$ cat config.mk
export PLATFORM = ihp-sg13g2
export DESIGN_NAME = spi_controller_flat
export DESIGN_NICKNAME = d
export VERILOG_FILES = /design/src/rtl/spi_controller_if.sv /design/src/rtl/spi_controller.sv /design/src/flat_wrapper.sv
export SDC_FILE = /design/constraint.sdc
export NUM_CORES = 1
export LEC_CHECK = 0
export ABC_AREA = 1
export BUFFER_PORTS_ARGS = -buffer_cell sg13g2_buf_2
export CAP_MARGIN = 20
export CORE_UTILIZATION = 35
export DETAILED_ROUTE_END_ITERATION = 16
export MAX_ROUTING_LAYER = Metal4
export PLACE_DENSITY = 0.57
export SYNTH_ARGS = -nofsm -noshare
export SYNTH_HDL_FRONTEND = slang
export SYNTH_SLANG_ARGS = --single-unit
$ cat constraint.sdc
create_clock -name clk -period 1.22 [get_ports clk]
set_clock_uncertainty 0.1 [all_clocks]
set_input_delay 0.244 -clock clk [delete_from_list [all_inputs] [get_ports clk]]
set_output_delay 0.244 -clock clk [all_outputs]
set_load 0.02 [all_outputs]
$ cat src/rtl/spi_controller_if.sv
// Request/status handshake plus the three SPI wires of the register-write controller.
// The master side issues requests and observes the bus; the slave side is the controller.
interface spi_controller_if;
    logic       start;
    logic [3:0] addr;
    logic [7:0] data;
    logic       ready;
    logic       done;
    logic       err;
    logic       SCLK;
    logic       COPI;
    logic       nCS;

    modport master (output start, addr, data, input ready, done, err, SCLK, COPI, nCS);
    modport slave  (input start, addr, data, output ready, done, err, SCLK, COPI, nCS);
endinterface

$ cat src/rtl/spi_controller.sv
// SPI mode-0 initiator: each accepted request becomes two nCS-framed bytes
// ({1,000,addr} then data), with every bus edge timed off clk for the peripheral's synchronizers.
module spi_controller #(
    parameter int CLK_DIV = 4,
    parameter int GAP     = 8
) (
    input  logic             clk,
    input  logic             rst,
    spi_controller_if.slave  bus
);
    typedef enum logic [1:0] {IDLE, FRAME, GAPW} state_t;

    localparam int HW = $clog2(CLK_DIV);
    localparam int GW = $clog2(GAP);
    localparam logic [HW-1:0] HMAX = HW'(CLK_DIV - 1);
    localparam logic [GW-1:0] GMAX = GW'(GAP - 1);

    state_t        state_q, state_d;
    logic [HW-1:0] hcnt_q, hcnt_d;
    logic [GW-1:0] gcnt_q, gcnt_d;
    logic [2:0]    bit_q, bit_d;
    logic          tail_q, tail_d;
    logic          bsel_q, bsel_d;
    logic [6:0]    shreg_q, shreg_d;
    logic [7:0]    data_q, data_d;
    logic          sclk_q, sclk_d;
    logic          copi_q, copi_d;
    logic          ncs_q, ncs_d;
    logic          done_q, done_d;
    logic          err_q, err_d;

    always_ff @(posedge clk or posedge rst) begin
        if (rst) begin
            state_q <= IDLE;
            hcnt_q  <= '0;
            gcnt_q  <= '0;
            bit_q   <= '0;
            tail_q  <= 1'b0;
            bsel_q  <= 1'b0;
            shreg_q <= '0;
            data_q  <= '0;
            sclk_q  <= 1'b0;
            copi_q  <= 1'b0;
            ncs_q   <= 1'b1;
            done_q  <= 1'b0;
            err_q   <= 1'b0;
        end else begin
            state_q <= state_d;
            hcnt_q  <= hcnt_d;
            gcnt_q  <= gcnt_d;
            bit_q   <= bit_d;
            tail_q  <= tail_d;
            bsel_q  <= bsel_d;
            shreg_q <= shreg_d;
            data_q  <= data_d;
            sclk_q  <= sclk_d;
            copi_q  <= copi_d;
            ncs_q   <= ncs_d;
            done_q  <= done_d;
            err_q   <= err_d;
        end
    end

    always_comb begin
        state_d = state_q;
        hcnt_d  = hcnt_q;
        gcnt_d  = gcnt_q;
        bit_d   = bit_q;
        tail_d  = tail_q;
        bsel_d  = bsel_q;
        shreg_d = shreg_q;
        data_d  = data_q;
        sclk_d  = sclk_q;
        copi_d  = copi_q;
        ncs_d   = ncs_q;
        done_d  = 1'b0;
        err_d   = 1'b0;
        case (state_q)
            IDLE: begin
                if (bus.start) begin
                    if (bus.addr > 4'd4) begin
                        err_d = 1'b1;
                    end else begin
                        // Byte 1 MSB is the fixed write bit, so COPI starts at 1.
                        state_d = FRAME;
                        ncs_d   = 1'b0;
                        copi_d  = 1'b1;
                        shreg_d = {3'b000, bus.addr};
                        data_d  = bus.data;
                        bsel_d  = 1'b0;
                        hcnt_d  = '0;
                        bit_d   = '0;
                        tail_d  = 1'b0;
                    end
                end
            end
            FRAME: begin
                if (hcnt_q == HMAX) begin
                    hcnt_d = '0;
                    if (tail_q) begin
                        ncs_d   = 1'b1;
                        state_d = GAPW;
                        gcnt_d  = '0;
                    end else if (!sclk_q) begin
                        sclk_d = 1'b1;
                    end else begin
                        // Falling edge: present the next bit, or park COPI low after bit 0.
                        sclk_d = 1'b0;
                        if (bit_q == 3'd7) begin
                            tail_d = 1'b1;
                            copi_d = 1'b0;
                        end else begin
                            bit_d   = bit_q + 3'd1;
                            copi_d  = shreg_q[6];
                            shreg_d = {shreg_q[5:0], 1'b0};
                        end
                    end
                end else begin
                    hcnt_d = hcnt_q + 1'b1;
                end
            end
            GAPW: begin
                if (gcnt_q == GMAX) begin
                    if (!bsel_q) begin
                        state_d = FRAME;
                        bsel_d  = 1'b1;
                        ncs_d   = 1'b0;
                        copi_d  = data_q[7];
                        shreg_d = data_q[6:0];
                        hcnt_d  = '0;
                        bit_d   = '0;
                        tail_d  = 1'b0;
                    end else begin
                        state_d = IDLE;
                        done_d  = 1'b1;
                    end
                end else begin
                    gcnt_d = gcnt_q + 1'b1;
                end
            end
            default: state_d = IDLE;
        endcase
    end

    assign bus.ready = (state_q == IDLE);
    assign bus.done  = done_q;
    assign bus.err   = err_q;
    assign bus.SCLK  = sclk_q;
    assign bus.COPI  = copi_q;
    assign bus.nCS   = ncs_q;
endmodule

$ cat src/flat_wrapper.sv
// flat-port wrapper written by rule: the top's interface ports become plain ports
module spi_controller_flat 
#(
    parameter int CLK_DIV = 4,
    parameter int GAP     = 8
)
  (clk, rst, bus_start, bus_addr, bus_data, bus_ready, bus_done, bus_err, bus_SCLK, bus_COPI, bus_nCS);
  spi_controller_if bus_i ();
  input  logic clk;
  input  logic rst;
  input wire logic [$bits(bus_i.start)-1:0] bus_start;
  input wire logic [$bits(bus_i.addr)-1:0] bus_addr;
  input wire logic [$bits(bus_i.data)-1:0] bus_data;
  output wire logic [$bits(bus_i.ready)-1:0] bus_ready;
  output wire logic [$bits(bus_i.done)-1:0] bus_done;
  output wire logic [$bits(bus_i.err)-1:0] bus_err;
  output wire logic [$bits(bus_i.SCLK)-1:0] bus_SCLK;
  output wire logic [$bits(bus_i.COPI)-1:0] bus_COPI;
  output wire logic [$bits(bus_i.nCS)-1:0] bus_nCS;
  assign bus_i.start = bus_start;
  assign bus_i.addr = bus_addr;
  assign bus_i.data = bus_data;
  assign bus_ready = bus_i.ready;
  assign bus_done = bus_i.done;
  assign bus_err = bus_i.err;
  assign bus_SCLK = bus_i.SCLK;
  assign bus_COPI = bus_i.COPI;
  assign bus_nCS = bus_i.nCS;
  spi_controller #(.CLK_DIV(CLK_DIV), .GAP(GAP)) u_core (.clk(clk), .rst(rst), .bus(bus_i));
endmodule
$ cat ihp-sg13g2_excerpts/config.mk
# Some lines of ihp-sg13g2/config.mk
# The design's config.mk overrides what is set with ?=.
export DONT_USE_CELLS += \
sg13g2_lgcp_1 \
sg13g2_sighold \
sg13g2_slgcp_1 \
sg13g2_dfrbp_2
export CORE_MARGIN ?= 17.5
export PLACE_DENSITY ?= 0.65
export MIN_ROUTING_LAYER    ?= Metal2
export MAX_ROUTING_LAYER    ?= Metal5
$ cat ihp-sg13g2_excerpts/tech.lef
# Some lines of ihp-sg13g2/lef/sg13g2_tech.lef
LAYER Metal1
  TYPE ROUTING ;
  DIRECTION HORIZONTAL ;
  PITCH 0.42 ;
  WIDTH 0.16 ;
END Metal1
LAYER Metal2
  TYPE ROUTING ;
  DIRECTION VERTICAL ;
  PITCH 0.48 ;
  WIDTH 0.20 ;
END Metal2
LAYER Metal3
  TYPE ROUTING ;
  DIRECTION HORIZONTAL ;
  PITCH 0.42 ;
  WIDTH 0.20 ;
END Metal3
LAYER Metal4
  TYPE ROUTING ;
  DIRECTION VERTICAL ;
  PITCH 0.48 ;
  WIDTH 0.20 ;
END Metal4
LAYER Metal5
  TYPE ROUTING ;
  DIRECTION HORIZONTAL ;
  PITCH 0.42 ;
  WIDTH 0.20 ;
END Metal5
# Some lines of ihp-sg13g2/lef/sg13g2_stdcell.lef
SITE CoreSite
  CLASS CORE ;
  SIZE 0.48 BY 3.78 ;
END CoreSite
$ cat ihp-sg13g2_excerpts/setRC.tcl
# Some lines of ihp-sg13g2/setRC.tcl
# Resistance in kohm and capacitance in pF, per um of wire. Final timing uses extracted values instead.
set_layer_rc -layer Metal2 -resistance 2.53519E-03 -capacitance 1.69121E-04
set_layer_rc -layer Metal3 -resistance 1.54329E-03 -capacitance 1.82832E-04
set_layer_rc -layer Metal4 -resistance 6.31424E-04 -capacitance 1.66454E-04
set_layer_rc -layer Metal5 -resistance 6.84051E-04 -capacitance 8.57431E-05
set_wire_rc -signal -resistance 2.07259E-03 -capacitance 1.73072E-04
set_wire_rc -clock -resistance 2.48603E-03 -capacitance 1.44812E-04
$ cat ihp-sg13g2_excerpts/cells.lib
/* Excerpt of the cell library that the flow read, with its values unchanged. It holds, for a
   selection of cell families, the type with the most instances after synthesis (run 1). It also
   covers part of the worst setup path after synthesis (run 1). Delay tables are given for some arcs
   of that path, cut to the rows and columns near its slews and loads. The other tables are samples,
   cut to their first index points. Other cells, attributes and tables are omitted. */
/* ihp-sg13g2/lib/sg13g2_stdcell_typ_1p20V_25C.lib */
library (sg13g2_stdcell_typ_1p20V_25C) {
  delay_model : table_lookup;
  capacitive_load_unit (1,pf);
  leakage_power_unit : "1pW";
  time_unit : "1ns";
  voltage_unit : "1V";
  nom_temperature : 25;
  nom_voltage : 1.2;
  operating_conditions (sg13g2_stdcell_typ_1p20V_25C) {
    process : 1;
    temperature : 25;
    voltage : 1.2;
  }
  lu_table_template (TIMING_DELAY_7x7ds1) {
    variable_1 : input_net_transition;
    variable_2 : total_output_net_capacitance;
  }
  power_lut_template (passive_POWER_7x1ds1) {
    variable_1 : input_transition_time;
  }
  cell (sg13g2_buf_4) {
    area : 14.5152;
    pin (X) {
      direction : "output";
      function : "A";
      max_capacitance : 1.2;
      timing () {
        related_pin : "A";
        timing_sense : positive_unate;
        timing_type : combinational;
        cell_rise (TIMING_DELAY_7x7ds1) {
          index_1 ("0.0186, 0.0966, 0.174");
          index_2 ("0.001, 0.0936");
          values ( \
            "0.0708627, 0.146472", \
            "0.112562, 0.189354", \
            "0.142069, 0.221334" \
          );
        }
      }
    }
    pin (A) {
      direction : "input";
      capacitance : 0.00370215;
      rise_capacitance : 0.0038592;
      fall_capacitance : 0.00354511;
    }
  }
  cell (sg13g2_dfrbpq_1) {
    area : 48.9888;
    cell_leakage_power : 510.516;
    pin (Q) {
      direction : "output";
      function : "IQ";
      max_capacitance : 0.3;
    }
    pin (CLK) {
      direction : "input";
      capacitance : 0.00276968;
      rise_capacitance : 0.00296935;
      fall_capacitance : 0.00253673;
      internal_power () {
        rise_power (passive_POWER_7x1ds1) {
          index_1 ("0.0186, 0.0966");
          values ( \
            "0.0110468, 0.0106605" \
          );
        }
      }
    }
    pin (D) {
      direction : "input";
      capacitance : 0.00141962;
      rise_capacitance : 0.00140953;
      fall_capacitance : 0.00142972;
    }
    pin (RESET_B) {
      direction : "input";
      capacitance : 0.00508666;
      rise_capacitance : 0.00509659;
      fall_capacitance : 0.00507838;
    }
    ff (IQ,IQN) {
      clear : "RESET_B'";
      clocked_on : "CLK";
      next_state : "D";
    }
  }
  cell (sg13g2_inv_1) {
    area : 5.4432;
    cell_leakage_power : 63.0032;
    pin (Y) {
      direction : "output";
      function : "!(A)";
      max_capacitance : 0.3;
    }
    pin (A) {
      direction : "input";
      capacitance : 0.00286745;
      rise_capacitance : 0.0029192;
      fall_capacitance : 0.00281571;
    }
  }
  cell (sg13g2_nand2_1) {
    area : 7.2576;
    cell_leakage_power : 81.2456;
    pin (Y) {
      direction : "output";
      function : "!(A*B)";
      max_capacitance : 0.3;
      timing () {
        related_pin : "B";
        timing_sense : negative_unate;
        timing_type : combinational;
        cell_rise (TIMING_DELAY_7x7ds1) {
          index_1 ("0.0186, 0.0966");
          index_2 ("0.001, 0.0234");
          values ( \
            "0.0264791, 0.090237", \
            "0.0522366, 0.133473" \
          );
        }
      }
    }
    pin (A) {
      direction : "input";
      capacitance : 0.00288593;
      rise_capacitance : 0.00292764;
      fall_capacitance : 0.00284422;
    }
    pin (B) {
      direction : "input";
      capacitance : 0.00297812;
      rise_capacitance : 0.00309603;
      fall_capacitance : 0.0028602;
    }
  }
  cell (sg13g2_nor2_2) {
    area : 10.8864;
    pin (Y) {
      direction : "output";
      function : "!(A+B)";
      max_capacitance : 0.3;
      timing () {
        related_pin : "A";
        timing_sense : negative_unate;
        timing_type : combinational;
        cell_rise (TIMING_DELAY_7x7ds1) {
          index_1 ("0.0186, 0.0966");
          index_2 ("0.001, 0.0234");
          values ( \
            "0.0393946, 0.106203", \
            "0.0627281, 0.136898" \
          );
        }
      }
    }
    pin (A) {
      direction : "input";
      capacitance : 0.00580332;
      rise_capacitance : 0.0057576;
      fall_capacitance : 0.00584904;
    }
    pin (B) {
      direction : "input";
      capacitance : 0.00560432;
      rise_capacitance : 0.00575112;
      fall_capacitance : 0.00545751;
    }
  }
  cell (sg13g2_nor2b_1) {
    area : 9.072;
    pin (Y) {
      direction : "output";
      function : "!(A+!B_N)";
      max_capacitance : 0.3;
      timing () {
        related_pin : "A";
        timing_sense : negative_unate;
        timing_type : combinational;
        cell_fall (TIMING_DELAY_7x7ds1) {
          index_1 ("0.0186, 0.0966");
          index_2 ("0.001, 0.0234");
          values ( \
            "0.0218649, 0.0737125", \
            "0.0430792, 0.119788" \
          );
        }
      }
    }
    pin (A) {
      direction : "input";
      capacitance : 0.00292348;
      rise_capacitance : 0.00299738;
      fall_capacitance : 0.00284958;
    }
    pin (B_N) {
      direction : "input";
      capacitance : 0.00226593;
      rise_capacitance : 0.00229613;
      fall_capacitance : 0.00223574;
    }
  }
  cell (sg13g2_nor3_1) {
    area : 9.072;
    pin (Y) {
      direction : "output";
      function : "!(A+B+C)";
      max_capacitance : 0.3;
      timing () {
        related_pin : "C";
        timing_sense : negative_unate;
        timing_type : combinational;
        cell_rise (TIMING_DELAY_7x7ds1) {
          index_1 ("0.0186, 0.0966");
          index_2 ("0.001, 0.0234");
          values ( \
            "0.05497, 0.255903", \
            "0.079928, 0.28532" \
          );
        }
      }
    }
    pin (A) {
      direction : "input";
      capacitance : 0.00301098;
      rise_capacitance : 0.00297013;
      fall_capacitance : 0.00305182;
    }
    pin (B) {
      direction : "input";
      capacitance : 0.00302226;
      rise_capacitance : 0.00301265;
      fall_capacitance : 0.00303188;
    }
    pin (C) {
      direction : "input";
      capacitance : 0.00289876;
      rise_capacitance : 0.00297618;
      fall_capacitance : 0.00282134;
    }
  }
}
### The excerpt's cells in the synthesized netlist (run 1)

Instances and area:

| cell | number | area of all instances (µm²) |
|---|---|---|
| nand2_1 | 38 | 275.8 |
| dfrbpq_1 | 32 | 1567.6 |
| inv_1 | 24 | 130.6 |
| nor2_2 | 5 | 54.4 |
| nor2b_1 | 4 | 36.3 |
| nor3_1 | 3 | 27.2 |
| buf_4 | 2 | 29.0 |
| other types (16) | 75 | 714.7 |
| all cells | 183 | 2835.8 |

### Slew, load and delay along the worst setup path after synthesis (run 1)

Ideal clock, no wire load.

| launch | value |
|---|---|
| kind | in2reg |
| arrival at the input port | 0.2440 ns |

Arcs:

| cell | timing arc | edges | input slew (ns) | fanout | load capacitance (pF) | cell delay (ns) | arrival at the output (ns) |
|---|---|---|---|---|---|---|---|
| nor2_2 | A->Y | fall->rise | 0.0000 | 1 | 0.0030 | 0.0396 | 0.2836 |
| nor2b_1 | A->Y | rise->fall | 0.0282 | 2 | 0.0057 | 0.0359 | 0.3195 |
| nor3_1 | C->Y | fall->rise | 0.0312 | 1 | 0.0030 | 0.0770 | 0.3965 |
| nor2b_1 | A->Y | rise->fall | 0.0791 | 2 | 0.0081 | 0.0610 | 0.4575 |
| nor3_2 | C->Y | fall->rise | 0.0434 | 6 | 0.0187 | 0.1347 | 0.5922 |
| buf_4 | A->X | rise->rise | 0.1547 | 10 | 0.0290 | 0.1586 | 0.7508 |
| nand4_1 | A->Y | rise->fall | 0.0511 | 1 | 0.0029 | 0.0832 | 0.8339 |
| nand2_1 | B->Y | fall->rise | 0.0831 | 1 | 0.0014 | 0.0492 | 0.8832 |

| end of the path | value |
|---|---|
| arrival | 0.8832 ns |
| required time | 1.0002 ns |
| setup slack | 0.1170 ns |

==> results list, run 1 <==
* Number of buffers inserted by port buffering: 20
- Power density normalized to cell area: 1210 nW/µm²
- Initial antenna violation count: 0
- The synthesized design contains 32 register bits.
- Measured along the y axis, the die boundary spans 125 µm.
- Part of the power in the clock network: 12.4%
- Measured against its own limit, the worst slew margin works out to 91.7%.
* Total of warnings raised by yosys: 1
* Top routing layer in use: Metal4
- Setup crit end kind: register
- Half-perimeter wire length after detailed placement: 3850 µm
* Sequential fraction of the synthesis area: 55.3%
- Initial DRC count: 87
- TritonCTS built the clock tree.
- Global routing used 6.81% of the available tracks.
- For the worst-skew pair, the clock arrives at the later sink with an insertion delay of 0.23 ns.
* Family of cells with the greatest summed delay on the critical path: simple AND/OR/NAND/NOR gates
- Required time at the worst-slack endpoint: 1.23 ns
* Crit path time final: 1.13 ns
- CTS root buf: buf_4
- CTS Buf Count: 9
- Post-synthesis average cell area: 15.5 µm²
- Switching pwr: 1.18 mW
- Metal4 routed wirelength: 42 µm
- Internal power component: 2.93 mW
* Avg Vias per Cell: 5.39
- In this run the cell area of the synthesized design comes to 2840 µm².
* Max-fanout violation count: 0
- Startpoint kind of the worst setup timing path: register
- Share of post-route cells with drive strength above 1: 23.8%
* Unique cell type count in the Yosys netlist: 23
* Routed length on Metal2: 2550 µm
- Number of inserted filler cells in the final layout: 489
- Synthesis produced a netlist with a net count of 198.
* Max rail drop VDD: 9.49 mV
- After clock tree synthesis, the clock-pin slew on the worst setup and hold paths is 0.04 ns.
* Number of maximum-capacitance constraint violations: 0
- CTS sink cnt: 32
- Cell with the largest stage delay on the worst path: dfrbpq_2
- Static timing analysis puts the maximum clock frequency at 888 MHz.
- Slew at the pin closest to its max-slew limit: 0.208 ns
- The die is 125 µm wide.
- In the routed design, unresolved DRC markers number 0.
* Number of tap cells inserted: 0
- Largest incremental delay on the critical path: 0.21 ns
- Routability-driven placement finished with a final weighted congestion of 0.600.
- Final count of pins violating max slew: 0
- Number of levels in the clock H-tree: 3
- Walking the worst path, the cells encountered are nand2_2 > nor2_2 > nor2_2 > nor3_2 > nand3_1 > buf_2 > nand2_1 > nand2_1.
* First-pass GRT wire length: 8110 µm
* Max FO, Critical Path: 5
- STA puts the critical path data arrival time at 1.13 ns.
* Cell row count: 23
- Largest net degree at the start of global routing: 9
- DRT Wirelength: 4990 µm
* Final Hold Vio Count: 0
* Number of buffers and inverters on the critical path: 1
* GRT Residual Overflow: 0
- Min-Delay Path Class: primary input to register
- Number of nets with antenna violations after detailed routing: 0
* Number of buffers between clock root and the deepest sink: 2
* Gate count of the mapped netlist: 183
- Most common cell after layout, fill and taps aside: nand2_1
- In this run, the combinational gates consume 34.4% of the power.
* Layout-stage area growth over the synthesis result: 20.3%
- Switching share of power: 28.8%
- Hold_ws: 0.0925 ns
- By startpoint and endpoint, the worst setup path is classified as register to register.
* Detailed-route via count: 1288
* Metal3 WL post-DR: 2400 µm
- The initial utilization of the core area, before any placement, comes to 36.5%.
- Wire length per cell: 20.9 µm
- Number of global-route vias before repair: 1334
- After layout, the worst setup slack is 0.0939 ns.
- Setup violations remaining at the end of the flow were counted as 0.
* Commonest non-fill, non-tap cells in the layout: nand2_1 (36), buf_2 (28), dfrbpq_1 (28)
- Leakage power: 286 nW
- The flow ran to the end, and the final reports show no timing, DRC or antenna violations.
- The first detailed-routing pass ran for 4 iterations.
* Count of boundary I/O pins: 21
- 0 antenna diodes ended up in the layout.
- The die covers 15600 µm².
- Tcrit/Tclk final: 92.3%
- The region available for standard cell placement spans 7760 µm².
- Register share of total power: 53.2%
* Minimum setup slack after placement: -0.0810 ns
* Net total in the final layout: 256
layer usage:
layer	GRT usage, %	vias up
Metal3	8.15	9
Metal4	0	0
Metal1	-	736
Metal5	-	-
Metal2	11.8	543
worst register-to-register path, stage delays in order, from the launching register on:
cell and delay (ns):
dfrbpq_2 0.21, nand2_2 0.06, nor2_2 0.08, nor2_2 0.05
nor3_2 0.10, nand3_1 0.16, buf_2 0.14, nand2_1 0.04
nand2_1 0.05
cell usage after synthesis, drive strengths merged:
library cell | number | area, µm²
a21oi | 10 | 90.7
a22oi | 4 | 43.4
and2 | 1 | 9.07
buf | 6 | 59.9
dfrbpq | 32 | 1570
inv | 26 | 149
mux2 | 3 | 54.4
nand2 | 38 | 276
nand2b | 2 | 18.1
nand3 | 3 | 27.2
nand4 | 10 | 109
nor2 | 20 | 163
nor2b | 4 | 36.3
nor3 | 4 | 43.5
nor4 | 1 | 10.9
o21ai | 18 | 163
xnor2 | 1 | 14.5
power groups by stage:
stage	Combinational [mW]	Clock, mW	Sequential (mW)
after CTS	1.34	0.530	2.18
after global placement	1.32	0	2.19
after floorplan	0.879	0	2.18
final	1.41	0.510	2.19
after global routing	1.61	0.572	2.22
after detailed placement	1.33	0	2.19
flip-flops by register name, indices dropped and copies added, names as in the netlist:
name             count
u_core.data_q        8
u_core.shreg_q       7
u_core.bit_q         3
u_core.gcnt_q        3
u_core.hcnt_q        2
u_core.state_q       2
u_core.bsel_q        1
u_core.bus.COPI      1
u_core.bus.SCLK      1
u_core.bus.done      1
u_core.bus.err       1
u_core.bus.nCS       1
u_core.tail_q        1
area by class of cell:
type	instances	area, µm²	area share [%]
multi-input combinational	119	1070	31.4
timing repair buffer	53	483	14.1
inverter	26	151	4.41
sequential	32	1570	46.2
clock buffer	9	131	3.83
worst paths after layout:
kind                                  start           endpoint  slack (ns)  depth (start not counted)
min reg2reg                 u_core.bit_q[2]    u_core.bit_q[2]        0.19                          2
max                        u_core.gcnt_q[0]  u_core.shreg_q[3]        0.09                          8
min                             bus_data[7]   u_core.data_q[7]        0.09                          3
max in group asynchronous               rst   u_core.gcnt_q[1]        0.52                          3
min in group asynchronous               rst   u_core.data_q[0]        0.26                          2
max reg2reg                u_core.gcnt_q[0]  u_core.shreg_q[3]        0.09                          8
timing repair:
item / CTS / global route
setup endpoints to repair: 1 / 15
hold endpoints to repair: 0 / 0
setup buffers: 0 / 4
pin swaps: 0 / 5
gates resized for setup: 1 / 11
hold buffers: 0 / 0
cells by family (layout without fill, tap and decap cells):
family | count (synthesis) | count (layout) | share of synthesized area [%]
xor+xnor | 1 | 1 | 0.512
flops | 32 | 32 | 55.3
simple gates | 83 | 83 | 24.4
mux | 3 | 3 | 1.92
compound gates | 32 | 32 | 10.5
buf+inv | 32 | 88 | 7.36
metrics by stage:
step	util, %	total power, mW	instance area (µm²)	setup TNS (ns)	instances
2_1_floorplan	-	3.06	2840	0	183
3_3_place_gp	41.4	3.51	3210	-0.561	226
3_5_place_dp	41.4	3.53	3210	-0.719	226
4_1_cts	43.1	4.05	3340	0	235
5_1_grt	43.9	4.41	3410	-0.00924	239
6_report	43.9	4.11	3410	0	239
No activity file was read; power rests on OpenSTA's default activity.
==> run 2, diff against run 1 <==
--- a/config.mk
+++ b/config.mk
@@ -8,10 +8,10 @@
 export ABC_AREA = 1
 export BUFFER_PORTS_ARGS = -buffer_cell sg13g2_buf_2
 export CAP_MARGIN = 20
-export CORE_UTILIZATION = 35
+export CORE_UTILIZATION = 30
 export DETAILED_ROUTE_END_ITERATION = 16
 export MAX_ROUTING_LAYER = Metal4
-export PLACE_DENSITY = 0.57
+export PLACE_DENSITY = 0.5
 export SYNTH_ARGS = -nofsm -noshare
 export SYNTH_HDL_FRONTEND = slang
 export SYNTH_SLANG_ARGS = --single-unit
==> run 2 against run 1 <==
Effect of this change:
- via count is 4.1% higher
- critical path depth is the same
- worst hold slack improved by 0.0034 ns
- global-route usage fell by 0.43 points
- maximum frequency is 0.54% lower
- routed wire length rose by 4.1%
- combinational power up 7%
- setup slack worse by 0.0061 ns
- sequential share of layout area is 1.5 points lower
==> results list, run 2 (same netlist as run 1, synthesis figures left out) <==
- DRC violations left: 0 (unchanged)
- Initial antenna violation count: 0 (unchanged)
- Number of inserted filler cells in the final layout: 623 (+27%)
* Number of tap cells inserted: 0 (unchanged)
* TritonCTS clock tree: built
- Starting density of the core: 31.0% (-5.6 points)
- The width of the chip is 132 µm (+5.8%).
* Max Freq: 883 MHz (-0.54%)
- The setup TNS is 0 ns (unchanged).
- From synthesis to final layout, the design area changed by 24.2%.
- The critical path required time is 1.22 ns (about the same).
- Clock-pin slew of the registers on the worst-case setup and hold paths: 0.04 ns (about the same)
* Tcrit/Tclk final: 92.8% (+0.50 points)
- CTS Buf Count: 9 (unchanged)
- Number of nets with antenna violations after detailed routing: 0 (unchanged)
- Count of boundary I/O pins: 21 (unchanged)
* Half-perimeter wire length after detailed placement: 3950 µm (+2.5%)
* Worst path arrival time: 1.14 ns (about the same)
- The count of routing violations after the opening detailed-route iteration came to 76 (-13%).
* ANT cells: 0 (unchanged)
* Number of levels in the clock H-tree: 3 (unchanged)
- The number of setup violations in the final report is 0 (unchanged).
- Crit path time final: 1.13 ns (+0.00609 ns)
- Startpoint kind of the worst setup timing path: register
- The detailed-router iteration count before antenna repair came to 4 (unchanged).
* Slew at the pin closest to its max-slew limit: 0.241 ns (+0.0334 ns)
- The worst-case clock buffer depth is 2 (unchanged).
- The insertion delay of the later-clocked pin in the worst-skew pair came to 0.23 ns (about the same).
- STA classifies the critical path endpoint as a register.
* Die Outline Area: 17500 µm² (+12%)
- The largest fanout on the critical path is 6 (+1).
- CTS root buf: buf_4
- The share of layout cells above drive strength 1 is 22.7% (-1.2 points).
- GRT Residual Overflow: 0 (unchanged)
- Minimum setup slack after placement: -0.0658 ns (+0.0151 ns)
- Final Hold Vio Count: 0 (unchanged)
- The flow ran to the end, and the final reports show no timing, DRC or antenna violations.
* CTS sink cnt: 32 (unchanged)
- Commonest non-fill, non-tap cells in the layout: buf_1 (39), nand2_1 (35), buf_2 (29), dfrbpq_1 (29), inv_1 (22)
* Core Region: 9160 µm² (+18%)
* Most common cell after layout, fill and taps aside: buf_1
- The count of buffers from port buffering is 20 (unchanged).
* All-layer global routing usage: 6.38% (-0.43 points)
* Max rail drop VDD: 12.1 mV (+28%)
* Cell row count: 25 (+8.7%)
- The final number of max-transition violations is 0 (unchanged).
- Wire length per cell: 20.3 µm (-2.8%)
* Vertical die dimension: 132 µm (+5.8%)
- First-pass GRT wire length: 8560 µm (+5.5%)
- The slack of the critical path is 0.0878 ns (-0.00609 ns).
* Number of maximum-capacitance constraint violations: 0 (unchanged)
* Footprint of the flip-flops and latches: 1570 µm² (-0.12%)
* WS Path Type: register to register
* Net total in the final layout: 273 (+6.6%)
* Top reg by flops: u_core.data_q
- Total area of multi-input combinational cells: 1080 µm² (+0.85%)
* Power density normalized to cell area: 1190 nW/µm² (-1.1%)
- The worst slew margin relative to its limit is 90.4% (-1.3 points).
- The number of max-fanout violations in the final report came to 0 (unchanged).
- The final wirelength was 5200 µm (+4.1%).
- Detailed-route via count: 1341 (+4.1%)
- The weighted congestion reported at the end of routability-driven placement is 0.593 (-1.2%).
- The post-cts hold buffer count is 0 (unchanged).
- In the final layout, the registers with the most flip-flops are u_core.data_q x8, u_core.shreg_q x7.
- Avg Vias per Cell: 5.24 (-2.8%)
- The flip-flop count of the largest register, all copies and words added is 8 (unchanged).
- In this run the worst hold path is classified as primary input to register.
- Leakage power: 360 nW (+26%)
- The via count of the first global-routing pass is 1450 (+8.7%).
- The maximum number of pins on one net before global-route repair was 9 (unchanged).
-- run 2: worst paths after layout --
check / from / to / slack, ns / cells past startpoint
min reg2reg: u_core.shreg_q[2] / u_core.shreg_q[2] / 0.19 / 2
min: bus_data[4] / u_core.data_q[4] / 0.1 / 3
min in group asynchronous: rst / u_core.data_q[0] / 0.17 / 2
max: u_core.state_q[1] / u_core.bit_q[2] / 0.09 / 8
max in group asynchronous: rst / u_core.hcnt_q[1] / 0.53 / 4
max reg2reg: u_core.state_q[1] / u_core.bit_q[2] / 0.09 / 8
-- run 2: per-stage QoR --
step | hold WS (ns) | area, µm² | instances | utilization (%) | power, mW
4_1_cts | 0.0808 | 3370 | 243 | 36.8 | 4.04
3_5_place_dp | 0.179 | 3240 | 234 | 35.4 | 3.51
3_3_place_gp | 0.180 | 3240 | 234 | 35.4 | 3.51
5_1_grt | 0.0720 | 3520 | 256 | 38.4 | 4.51
2_1_floorplan | 0.165 | 2840 | 183 | - | 3.06
6_report | 0.0960 | 3520 | 256 | 38.4 | 4.20
-- run 2: worst max-delay path: stages, from the launching register on --
cell      delay [ns]
dfrbpq_2        0.21
buf_1           0.08
nor2_2          0.13
inv_2           0.07
nor2_1          0.10
inv_1           0.05
a21oi_1         0.07
nand4_1         0.14
nand2_1         0.06
-- run 2: area by class of cell --
class,instances,share of cell area (%)
clock buffers,9,3.71
inverters,26,4.33
multi-input cells,119,30.7
flip-flops and latches,32,44.7
repair buffers,70,16.6
-- run 2: timing repair --
action                     4_1_cts  5_1_grt
setup endpoints to repair        0       15
setup buffers                    0       13
resized for setup                0       16
-- run 2: per-layer routing --
metal   share of wire (%)  routed length (µm)  up-vias  global-route usage, %
Metal5                  0                   0        -                      -
Metal4               0.90                  47        0                      0
Metal3                 46                2380       10                   7.60
Metal2                 53                2770      561                   11.1
Metal1                  -                   -      770                      -
-- run 2: power breakdown --
group          total, mW  switching [mW]  internal, mW
combinational       1.51           0.831         0.676
sequential          2.19           0.143          2.04
clock              0.508           0.239         0.269
==> run 3, diff against run 2 <==
--- a/config.mk
+++ b/config.mk
@@ -8,10 +8,10 @@
 export ABC_AREA = 1
 export BUFFER_PORTS_ARGS = -buffer_cell sg13g2_buf_2
 export CAP_MARGIN = 20
-export CORE_UTILIZATION = 30
+export CORE_UTILIZATION = 32
 export DETAILED_ROUTE_END_ITERATION = 16
 export MAX_ROUTING_LAYER = Metal4
-export PLACE_DENSITY = 0.5
+export PLACE_DENSITY = 0.53
 export SYNTH_ARGS = -nofsm -noshare
 export SYNTH_HDL_FRONTEND = slang
 export SYNTH_SLANG_ARGS = --single-unit
==> run 3 against run 2 <==
Effect of this change:
- cell area shrank 3.7%
- maximum frequency increased by 2.9%
- combinational power shrank 9.9%
- register-to-register slack better by 0.03 ns
- routed wire length is 5.1% lower
- core utilization increased by 1.5 points
- flip-flop and latch count unchanged
- critical path depth did not move
- global-route usage increased by 0.19 points
- worst hold slack got worse by 0.0028 ns
- largest power group unchanged
==> results list, run 3 (same netlist as run 1, synthesis figures left out) <==
* Result of the run: finished, final reports clean
- The number of tap instances came to 0 (unchanged).
- Detailed-route via count: 1277 (-4.8%)
- The power density over cell area is 1190 nW/µm² (-0.11%).
- Final count of negative-setup-slack endpoints: 0 (unchanged)
* Footprint of the flip-flops and latches: 1570 µm² (-0.23%)
* Floorplan die width: 129 µm (-2.3%)
* Max-fanout violation count: 0 (unchanged)
- Count of boundary I/O pins: 21 (unchanged)
- The flip-flop count of the largest register, all copies and words added is 8 (unchanged).
- Cell row count: 24 (-4.0%)
- DRC violations left: 0 (unchanged)
- The final design area excluding fillers is 3390 µm² (-3.7%).
- Initial DRC count: 57 (-25%)
- The starting density of the core came to 33.4% (+2.4 points).
- Max FO, Critical Path: 7 (+1)
- Worst path arrival time: 1.09 ns (-0.05 ns)
- Avg Vias per Cell: 5.50 (+5.1%)
- Broken down by cell family, the worst path's largest delay share belongs to buffers and inverters.
* Final count of pins violating max slew: 0 (unchanged)
* Leakage power: 333 nW (-7.5%)
- The depth of the CTS H-tree is 3 (unchanged).
- The critical path in this run is classified as register to register.
* GRT Residual Overflow: 0 (unchanged)
- The signal on the critical path passes through inv_1 > nor2_2 > buf_4 > o21ai_1 > buf_2 > nand2_1 > nand2_1 > o21ai_1.
- Crit path time final: 1.10 ns (-0.0316 ns)
- Largest net degree at the start of global routing: 9 (unchanged)
* Startpoint kind of the worst setup timing path: register
- The total count of hold-check failures in the final report is 0 (unchanged).
- The weighted congestion reported at the end of routability-driven placement came to 0.607 (+2.3%).
- The y dimension of the die is 129 µm (-2.3%).
* Most common cell after layout, fill and taps aside: nand2_1
- Reg2reg path depth: 8 (unchanged)
* Hold_ws: 0.0932 ns (-0.00282 ns)
- The final wirelength was 4930 µm (-5.1%).
* Placed Instance Area: 3240 µm² (-0.11%)
* Number of nets with antenna violations after detailed routing: 0 (unchanged)
* Wire length per cell: 21.3 µm (+4.7%)
- The tree is rooted in a buf_4.
* CTS sink cnt: 32 (unchanged)
* Number of inserted filler cells in the final layout: 546 (-12%)
* TritonCTS clock tree: built
- Commonest non-fill, non-tap cells in the layout: nand2_1 (36), dfrbpq_1 (31), buf_2 (26)
- Required time at the worst-slack endpoint: 1.21 ns (about the same)
* Post CTS Setup Buffer Count: 0 (unchanged)
- The count of buffers from port buffering is 20 (unchanged).
- Min-Delay Path Class: primary input to register
- Cell with the largest stage delay on the worst path: dfrbpq_1
* First-pass GRT wire length: 8330 µm (-2.7%)
* Skew-Pair Late Insertion Delay: 0.22 ns (about the same)
* CTS Buf Count: 9 (unchanged)
- Slew HR: 90.7% (+0.36 points)
- Instance count on the critical path: 8 (unchanged)
- Initial antenna violation count: 0 (unchanged)
- Number of buffers between clock root and the deepest sink: 2 (unchanged)
* Net total in the final layout: 249 (-8.8%)
* Half-perimeter wire length after detailed placement: 3850 µm (-2.5%)
- The floorplan die area came to 16700 µm² (-4.6%).
- Max Freq: 909 MHz (+2.9%)
- Max rail drop VDD: 8.93 mV (-26%)
- Worst Hold Path Cells: 3 (unchanged)
- The detailed-router iteration count before antenna repair came to 4 (unchanged).
* All-layer global routing usage: 6.57% (+0.19 points)
- Setup repair after global routing left no endpoint under its margin.
- The worst setup path is captured at a register.
- Total area of multi-input combinational cells: 1070 µm² (-1.3%)
- Number of global-route vias before repair: 1427 (-1.6%)
* Number of maximum-capacitance constraint violations: 0 (unchanged)
- Top reg by flops: u_core.data_q
- Share of post-route cells with drive strength above 1: 22.8% (+0.19 points)
* Tcrit/Tclk final: 90.2% (-2.6 points)
- The post-cts hold buffer count was 0 (unchanged).
- The transition time of the tightest slew-check pin came to 0.232 ns (-0.00908 ns).
- Compared with the post-synthesis result, the final layout area differs by 19.6%.
- Core Region: 8490 µm² (-7.3%)
- The number of buffers and inverters on the critical path came to 3 (unchanged).
* Largest incremental delay on the critical path: 0.22 ns (about the same)
- The largest registers in the layout are u_core.data_q x8, u_core.shreg_q x7.
- The antenna diode instance count was 0 (unchanged).
* Clock-pin slew of the registers on the worst-case setup and hold paths: 0.04 ns (about the same)
run 3: final cells by class:
class                           count  area share, %
Timing Repair Buffer               46           14.1
Inverter                           26           4.39
Sequential cell                    32           46.3
Multi-Input combinational cell    119           31.4
Clock buffer                        9           3.85
run 3: what timing repair did:
action	CTS	global route
endpoints found under the hold margin	0	0
endpoints found under the setup margin	0	12
gates resized for setup	0	7
run 3: power breakdown:
part	switching [mW]	internal, mW	total, mW
registers	0.138	2.04	2.18
clock network	0.239	0.269	0.508
logic	0.781	0.578	1.36
total	1.16	2.89	4.04
run 3: stage by stage:
stage          setup TNS [ns]  utilization [%]  instances  setup WS (ns)  total power [mW]
2_1_floorplan               0                -        183          0.114              3.06
3_3_place_gp          -0.0498             38.1        223        -0.0124              3.52
3_5_place_dp           -0.289             38.1        223        -0.0409              3.52
4_1_cts                     0             39.7        232         0.0685              4.04
5_1_grt                     0             40.0        232        0.00169              4.34
6_report                    0             40.0        232          0.119              4.04
run 3: metal layers:
layer	track usage (%)	wire, µm	up-vias
Metal1	-	-	724
Metal2	11.3	2550	545
Metal3	7.98	2340	8
Metal4	0	47	0
Metal5	-	0	-
run 3: worst paths after layout:
path	from	end	slack [ns]
max	u_core.state_q[0]	u_core.bus.COPI	0.12
max reg2reg	u_core.state_q[0]	u_core.bus.COPI	0.12
min	bus_data[7]	u_core.data_q[7]	0.09
min reg2reg	u_core.bit_q[2]	u_core.bit_q[2]	0.19
min in group asynchronous	rst	u_core.data_q[7]	0.24
max in group asynchronous	rst	u_core.bit_q[2]	0.48
run 3: tightest hold or removal path, stage by stage:
cell and delay [ns]:
buf_2 0.06, nor2_1 0.05, a21oi_1 0.03
